**src/rtl/alu_share_arb.sv**
```systemverilog
// Round-robin arbiter sharing one 4-bit ALU between two requesters.
// Optional ALU_SHARE_DIVZ_CNT_EN adds a saturating divide-by-zero counter.
module alu_share_arb #(
  parameter int DW = 4,
  parameter int RW = 8
) (
  input  logic          clk,
  input  logic          rst,
  input  logic [1:0]    req_valid,
  output logic [1:0]    req_ready,
  input  logic [DW-1:0] req_a0,
  input  logic [DW-1:0] req_b0,
  input  logic [DW-1:0] req_a1,
  input  logic [DW-1:0] req_b1,
  input  logic [1:0]    req_op0,
  input  logic [1:0]    req_op1,
  output logic [1:0]    rsp_valid,
  input  logic [1:0]    rsp_ready,
  output logic [RW-1:0] rsp_result,
  output logic [DW-1:0] rsp_rem,
  output logic          rsp_carry,
  output logic          rsp_ovf,
  output logic [DW-1:0] alu_a,
  output logic [DW-1:0] alu_b,
  output logic [1:0]    alu_op,
  input  logic [RW-1:0] alu_result,
  input  logic [DW-1:0] alu_rem,
  input  logic          alu_carry,
  input  logic          alu_ovf,
`ifdef ALU_SHARE_DIVZ_CNT_EN
  output logic [7:0]    divz_cnt,
`endif
  output logic          busy
);

  localparam logic [1:0] IDLE = 2'd0;
  localparam logic [1:0] EXEC = 2'd1;
  localparam logic [1:0] RESP = 2'd2;

  logic [1:0] state;
  logic       rr;
  logic       owner;
  logic       grant;
  logic       hs;

  always_comb begin
    grant = 1'b0;
    unique case (1'b1)
      (req_valid == 2'b11): grant = rr;
      (req_valid == 2'b10): grant = 1'b1;
      default:              grant = 1'b0;
    endcase
  end

  // ready is masked during reset so outputs sit at their reset values
  assign req_ready = (!rst && state == IDLE && |req_valid)
                   ? (grant ? 2'b10 : 2'b01) : 2'b00;
  assign hs        = |(req_valid & req_ready);
  assign rsp_valid = (state == RESP)
                   ? (owner ? 2'b10 : 2'b01) : 2'b00;
  assign busy      = (state != IDLE);

  always_ff @(posedge clk) begin
    if (rst) begin
      state      <= IDLE;
      rr         <= 1'b0;
      owner      <= 1'b0;
      alu_a      <= '0;
      alu_b      <= '0;
      alu_op     <= 2'b00;
      rsp_result <= '0;
      rsp_rem    <= '0;
      rsp_carry  <= 1'b0;
      rsp_ovf    <= 1'b0;
    end else begin
      unique case (state)
        IDLE: begin
          if (hs) begin
            owner  <= grant;
            alu_a  <= grant ? req_a1 : req_a0;
            alu_b  <= grant ? req_b1 : req_b0;
            alu_op <= grant ? req_op1 : req_op0;
            state  <= EXEC;
          end
        end
        EXEC: begin
          rsp_result <= alu_result;
          rsp_rem    <= alu_rem;
          rsp_carry  <= alu_carry;
          rsp_ovf    <= alu_ovf;
          state      <= RESP;
        end
        RESP: begin
          if (rsp_ready[owner]) begin
            rr    <= ~owner;
            state <= IDLE;
          end
        end
        default: state <= IDLE;
      endcase
    end
  end

`ifdef ALU_SHARE_DIVZ_CNT_EN
  always_ff @(posedge clk) begin
    if (rst) begin
      divz_cnt <= 8'h00;
    end else if (state == EXEC && alu_op == 2'b11
                 && alu_b == '0 && divz_cnt != 8'hFF) begin
      divz_cnt <= divz_cnt + 8'h01;
    end
  end
`endif

endmodule

```
**config.mk**
```make
export PLATFORM = ihp-sg13g2
export DESIGN_NAME = alu_share_arb
export DESIGN_NICKNAME = d
export VERILOG_FILES = /design/src/rtl/alu_share_arb.sv
export SDC_FILE = /design/constraint.sdc
export NUM_CORES = 1
export LEC_CHECK = 0
export ABC_AREA = 1
export BUFFER_PORTS_ARGS = -buffer_cell sg13g2_buf_2
export CAP_MARGIN = 20
export CORE_ASPECT_RATIO = 1.5
export CORE_MARGIN = 20
export CORE_UTILIZATION = 45
export DETAILED_ROUTE_END_ITERATION = 8
export PLACE_DENSITY = 0.87
export SYNTH_ARGS = -nofsm -noshare
export SYNTH_HDL_FRONTEND = slang
export SYNTH_SLANG_ARGS = --single-unit
```
**constraint.sdc**
```tcl
create_clock -name clk -period 1.3 [get_ports clk]
set_input_delay 0.065 -clock clk [delete_from_list [all_inputs] [get_ports clk]]
set_output_delay 0.065 -clock clk [all_outputs]
set_load 0.02 [all_outputs]
```
==> flow_summary.ini, run 1 <==
[finish]
drive_above_1_share_pct = 35.0
syn2layout_area_growth_pct = 33.8
fin_cells = 274
design_area_um2 = 3480
antenna_cells = 0
fin_nets = 316
fillers = 299

[clock_tree]
cts.sinks = 28
cts_tree = built
cts_root_buf = buf_4
clk_latency_ps = 190
clockBufferDepth = 2
hold_buffers = 0
path_clk_slew_ps = 50
cts-htree-levels = 2
cts_buffers = 5

[sta]
skew_ps = 0.940
final.setup.tns_ps = 0
rsz0062_at_grt = no
drv_fanout = 0
max_slew_margin_pct = 91.7
worst_pin_slew_ps = 209
hold_violations = 0
fmax_ghz = 0.872
setup_viol = 0
fin_crit_sh_pct = 88.2
maxSlewViolCount = 0
min_period_ps = 1150

[power_and_ir_drop]
p_total_w = 0.00187
ir_drop_v = 0.00682
leakagePower_nw = 131
power_density_nw_per_um2 = 538

[grt]
grt-busiest-layer = Metal2
antenna_found_initial = 0
grt_pass1_wl_um = 8650
overflow = 0
grt_pass1_vias = 1382
grt_usage_pct = 5.91
metal3_usage_pct = 10.1
grt_use_metal4_pct = 0
grt_max_degree = 9
use_metal2_pct = 14.1

[critical_path]
crit_type = reg2out
cp-end-kind = output port
cp.arrival_ps = 1080
worstPathMaxFanout = 7
start_kind = flop
worstPathRequired_ps = 1240

[synthesis]
synth_top_area_share_pct = 52.8
ys_seq_area_share_pct = 52.8
avgSynthCellArea_um2 = 15.2
ys_top_cells_by_count = nand2_1 (37), dfrbpq_1 (28), inv_1 (21), a21oi_1 (18), o21ai_1 (15)
yosysTopAreaCell = dfrbpq_1
yosysMostFrequentCell = nand2_1
syn_area_um2 = 2600
yosys_warnings = 1
syn_inst = 171
synth_seq_cells = 28
synth.area.top_cells = dfrbpq_1 (53%), nand2_1 (10%), a21oi_1 (6.3%)
synthFlopType = dfrbpq_1
yosysUniqueCellTypes = 21

[drt]
vias_per_cell = 4.76
vias = 1303
drt-pass1-iter-count = 4
wirelength_um = 5490
remaining_drc_errors = 0
drt-wirelength-per-cell_um = 20.0
drt-initial-drc-count = 33
antenna_left = 0

[die]
coreArea_um2 = 5340
io_pins = 69
dieArea_um2 = 13600
n_tap_cell = 0
die_h_um = 133
rows = 23
start_util_pct = 48.6
die_w_um = 102

[placed_design]
dp_cells = 269
portBuffers = 68
placed_area_um2 = 3400
dp_hpwl_um = 4730
gp_congestion = 0.565

[flow_run]
max_cap_viol_count = 0

[status]
status = finished, final reports clean

[min_path]
hold_path.class = in2reg
layout make-up:
class	count	area (µm²)	share of cell area [%]
Sequential cell	28	1370	39.5
Clock buffer	5	72.6	2.09
Tie cell	28	203	5.85
Multi-Input combinational cell	109	982	28.2
Inverter	23	132	3.81
Timing Repair Buffer	81	715	20.6
critical path, cell delays in order (launching register included):
cell and delay [ps]:
dfrbpq_1 190, inv_1 40, nand2_1 120, nand2_1 140, buf_1 170, nor2b_1 130
buf_2 110
cells by family after synthesis:
family,Yosys count,synth area share (%)
compound gates,42,16.6
buf+inv,33,9.15
flops,28,52.8
other cells,1,0.279
simple gates,67,21.2
final timing paths:
kind	startpoint	end	slack, ps	cells past startpoint
worst max-delay path	rr	req_ready[0]	150	6
worst min-delay path	alu_result[1]	rsp_result[1]	30	3
worst max register to register	state[0]	rsp_result[5]	270	6
worst min register to register	rr	rr	310	2
stage by stage:
stage	utilization [%]	setup slack (ps)	hold WS (ps)
finish	65.1	153	31.7
global route	65.1	27.2	25.6
CTS	65.0	104	27.1
detailed placement	63.7	249	234
global placement	63.7	300	231
floorplan	-	425	115
what timing repair did:
item | CTS | global route
gates resized for setup | 0 | 1
setup buffers | 0 | 0
setup endpoints to repair | 0 | 1
placed cells by master, fill, tap and decap left out, drive strengths merged:
| cell type | count |
|---|---|
| a21oi | 27 |
| and2 | 1 |
| buf | 86 |
| dfrbpq | 28 |
| inv | 23 |
| nand2 | 46 |
| nand2b | 2 |
| nand3 | 11 |
| nor2 | 5 |
| nor2b | 1 |
| nor3 | 1 |
| o21ai | 15 |
| tiehi | 28 |
flip-flops by register name, indices dropped and copies added (netlist names):
register,count
rsp_carry,1
rr,1
alu_a,4
rsp_ovf,1
alu_b,4
state,2
owner,1
rsp_result,8
rsp_rem,4
alu_op,2
per-layer routing:
metal | part of all wire [%] | wire (µm)
Metal3 | 48 | 2640
Metal2 | 52 | 2830
Metal4 | 0.40 | 22
Metal5 | 0 | 0
power by group:
group / total (W) / switching, W / internal (W)
clock network: 0.000308 / 0.000166 / 0.000142
logic: 0.000291 / 0.000173 / 0.000118
registers: 0.00127 / 0.0000229 / 0.00125
(Power assumes the default switching activity.)
==> run 2: changes to the inputs <==
Settings changed: MAX_ROUTING_LAYER from default to Metal4.
==> run 2 against run 1 <==
Compared with the run above:
- sequential cell count unchanged
- combinational power about the same
- clock skew is essentially flat
- clock power barely moved
- total power about the same
- largest cell class unchanged
==> flow_summary.ini, run 2 (synthesized netlist as in run 1, its figures left out) <==
[grt]
overflow = 0
antenna_found_initial = 0
grt_max_degree = 9
grt_usage_pct = 8.28
grt_pass1_wl_um = 8650
grt_pass1_vias = 1398

[die]
dieArea_um2 = 13600
die_w_um = 102
n_tap_cell = 0
io_pins = 69
rows = 23
coreArea_um2 = 5340
die_h_um = 133
start_util_pct = 48.6

[critical_path]
path_delay_family = buffers and inverters
worst-path-stages = 6
cp-end-kind = output port
crit_chain = nor2_2 -> nand3_1 -> buf_1 -> buf_2 -> nor2_1 -> buf_2
crit_type = reg2out
worstPathRequired_ps = 1240
worstPathMaxFanout = 8
crit_slowest_cell = dfrbpq_1
r2r_cells = 6
slowest_delay_ps = 210
crit_buf_inv = 3
start_kind = flop
cp.arrival_ps = 1090
crit_top_cell = buf_2

[flow_run]
max_cap_viol_count = 0

[drt]
drt-pass1-iter-count = 4
wirelength_um = 5480
drt-wirelength-per-cell_um = 20.0
vias_per_cell = 4.73
remaining_drc_errors = 0
drt-initial-drc-count = 33
vias = 1295
antenna_left = 0

[clock_tree]
post-cts-setup-buffers = 0
cts.sinks = 28
clockBufferDepth = 2
path_clk_slew_ps = 50
cts_buffers = 5
cts_tree = built
cts-htree-levels = 2
cts_root_buf = buf_4
hold_buffers = 0
clk_latency_ps = 190

[sta]
skew_ps = 0.945
min_period_ps = 1150
hold_violations = 0
setup_ws_ps = 150
fmax_ghz = 0.869
final.setup.tns_ps = 0
max_slew_margin_pct = 91.8
maxSlewViolCount = 0
drv_fanout = 0
rsz0062_at_grt = no
worst_pin_slew_ps = 206
fin_crit_sh_pct = 88.5
setup_viol = 0

[finish]
fillers = 299
drive_above_1_share_pct = 35.0
fin_nets = 316
layout_common_cells = buf_2 (70), nand2_1 (37), dfrbpq_1 (28), tiehi (28), inv_1 (21)
syn2layout_area_growth_pct = 33.8
antenna_cells = 0
mostFrequentLayoutCell = buf_2
top_register = rsp_result
largest_register_ffs = 8

[min_path]
hold_path_depth = 3
hold_path.class = in2reg

[placed_design]
portBuffers = 68
dp_hpwl_um = 4730
pre_cts_ws_ps = 249
gp_congestion = 0.708

[power_and_ir_drop]
leakagePower_nw = 131
ir_drop_v = 0.00680
power_density_nw_per_um2 = 538

[status]
status = finished, final reports clean
[run 2: cell counts in the layout (fill, tap and decap cells not counted)]
Identical to the previous run, type by type.
[run 2: area by class of cell]
class                      instances  area, µm²  area share (%)
tie                               28        203            5.85
multi-input combinational        109        982            28.2
timing repair buffer              81        715            20.6
sequential                        28       1370            39.5
clock buffer                       5       72.6            2.09
inverter                          23        132            3.81
[run 2: worst paths after layout]
kind         slack [ps]        from            to
max                 150    state[0]  req_ready[1]
min                  30  alu_rem[1]    rsp_rem[1]
max reg2reg         260    state[0]       rsp_ovf
min reg2reg         310          rr            rr
[run 2: what timing repair did]
action,CTS,global route
endpoints found under the hold margin,0,0
setup endpoints to repair,0,1
resized for setup,0,1
[run 2: per-layer routing]
| layer | GRT usage, % | up-vias | routed length [µm] |
|---|---|---|---|
| Metal1 | - | 743 | - |
| Metal2 | 14.2 | 546 | 2810 |
| Metal3 | 10.0 | 6 | 2660 |
| Metal4 | 0 | 0 | 15 |
| Metal5 | - | - | 0 |
[run 2: metrics by stage]
step	instance area, µm²	util (%)	cells	hold slack [ps]	total power [W]
finish	3480	65.1	274	33.5	0.00187
global route	3480	65.1	274	25.6	0.00195
detailed placement	3400	63.7	269	234	0.00158
global placement	3400	63.7	269	231	0.00157
CTS	3470	65.0	274	27.1	0.00189
floorplan	2790	-	198	115	0.00146
[run 2: power by group]
group / switching (W) / total [W] / internal, W
sequential: 0.0000231 / 0.00127 / 0.00125
combinational: 0.000173 / 0.000291 / 0.000118
clock: 0.000165 / 0.000307 / 0.000142
total: 0.000361 / 0.00187 / 0.00151
[run 2: tightest hold or removal path: stages]
cell and delay, ps:
buf_2 60, inv_1 30, a21oi_1 50
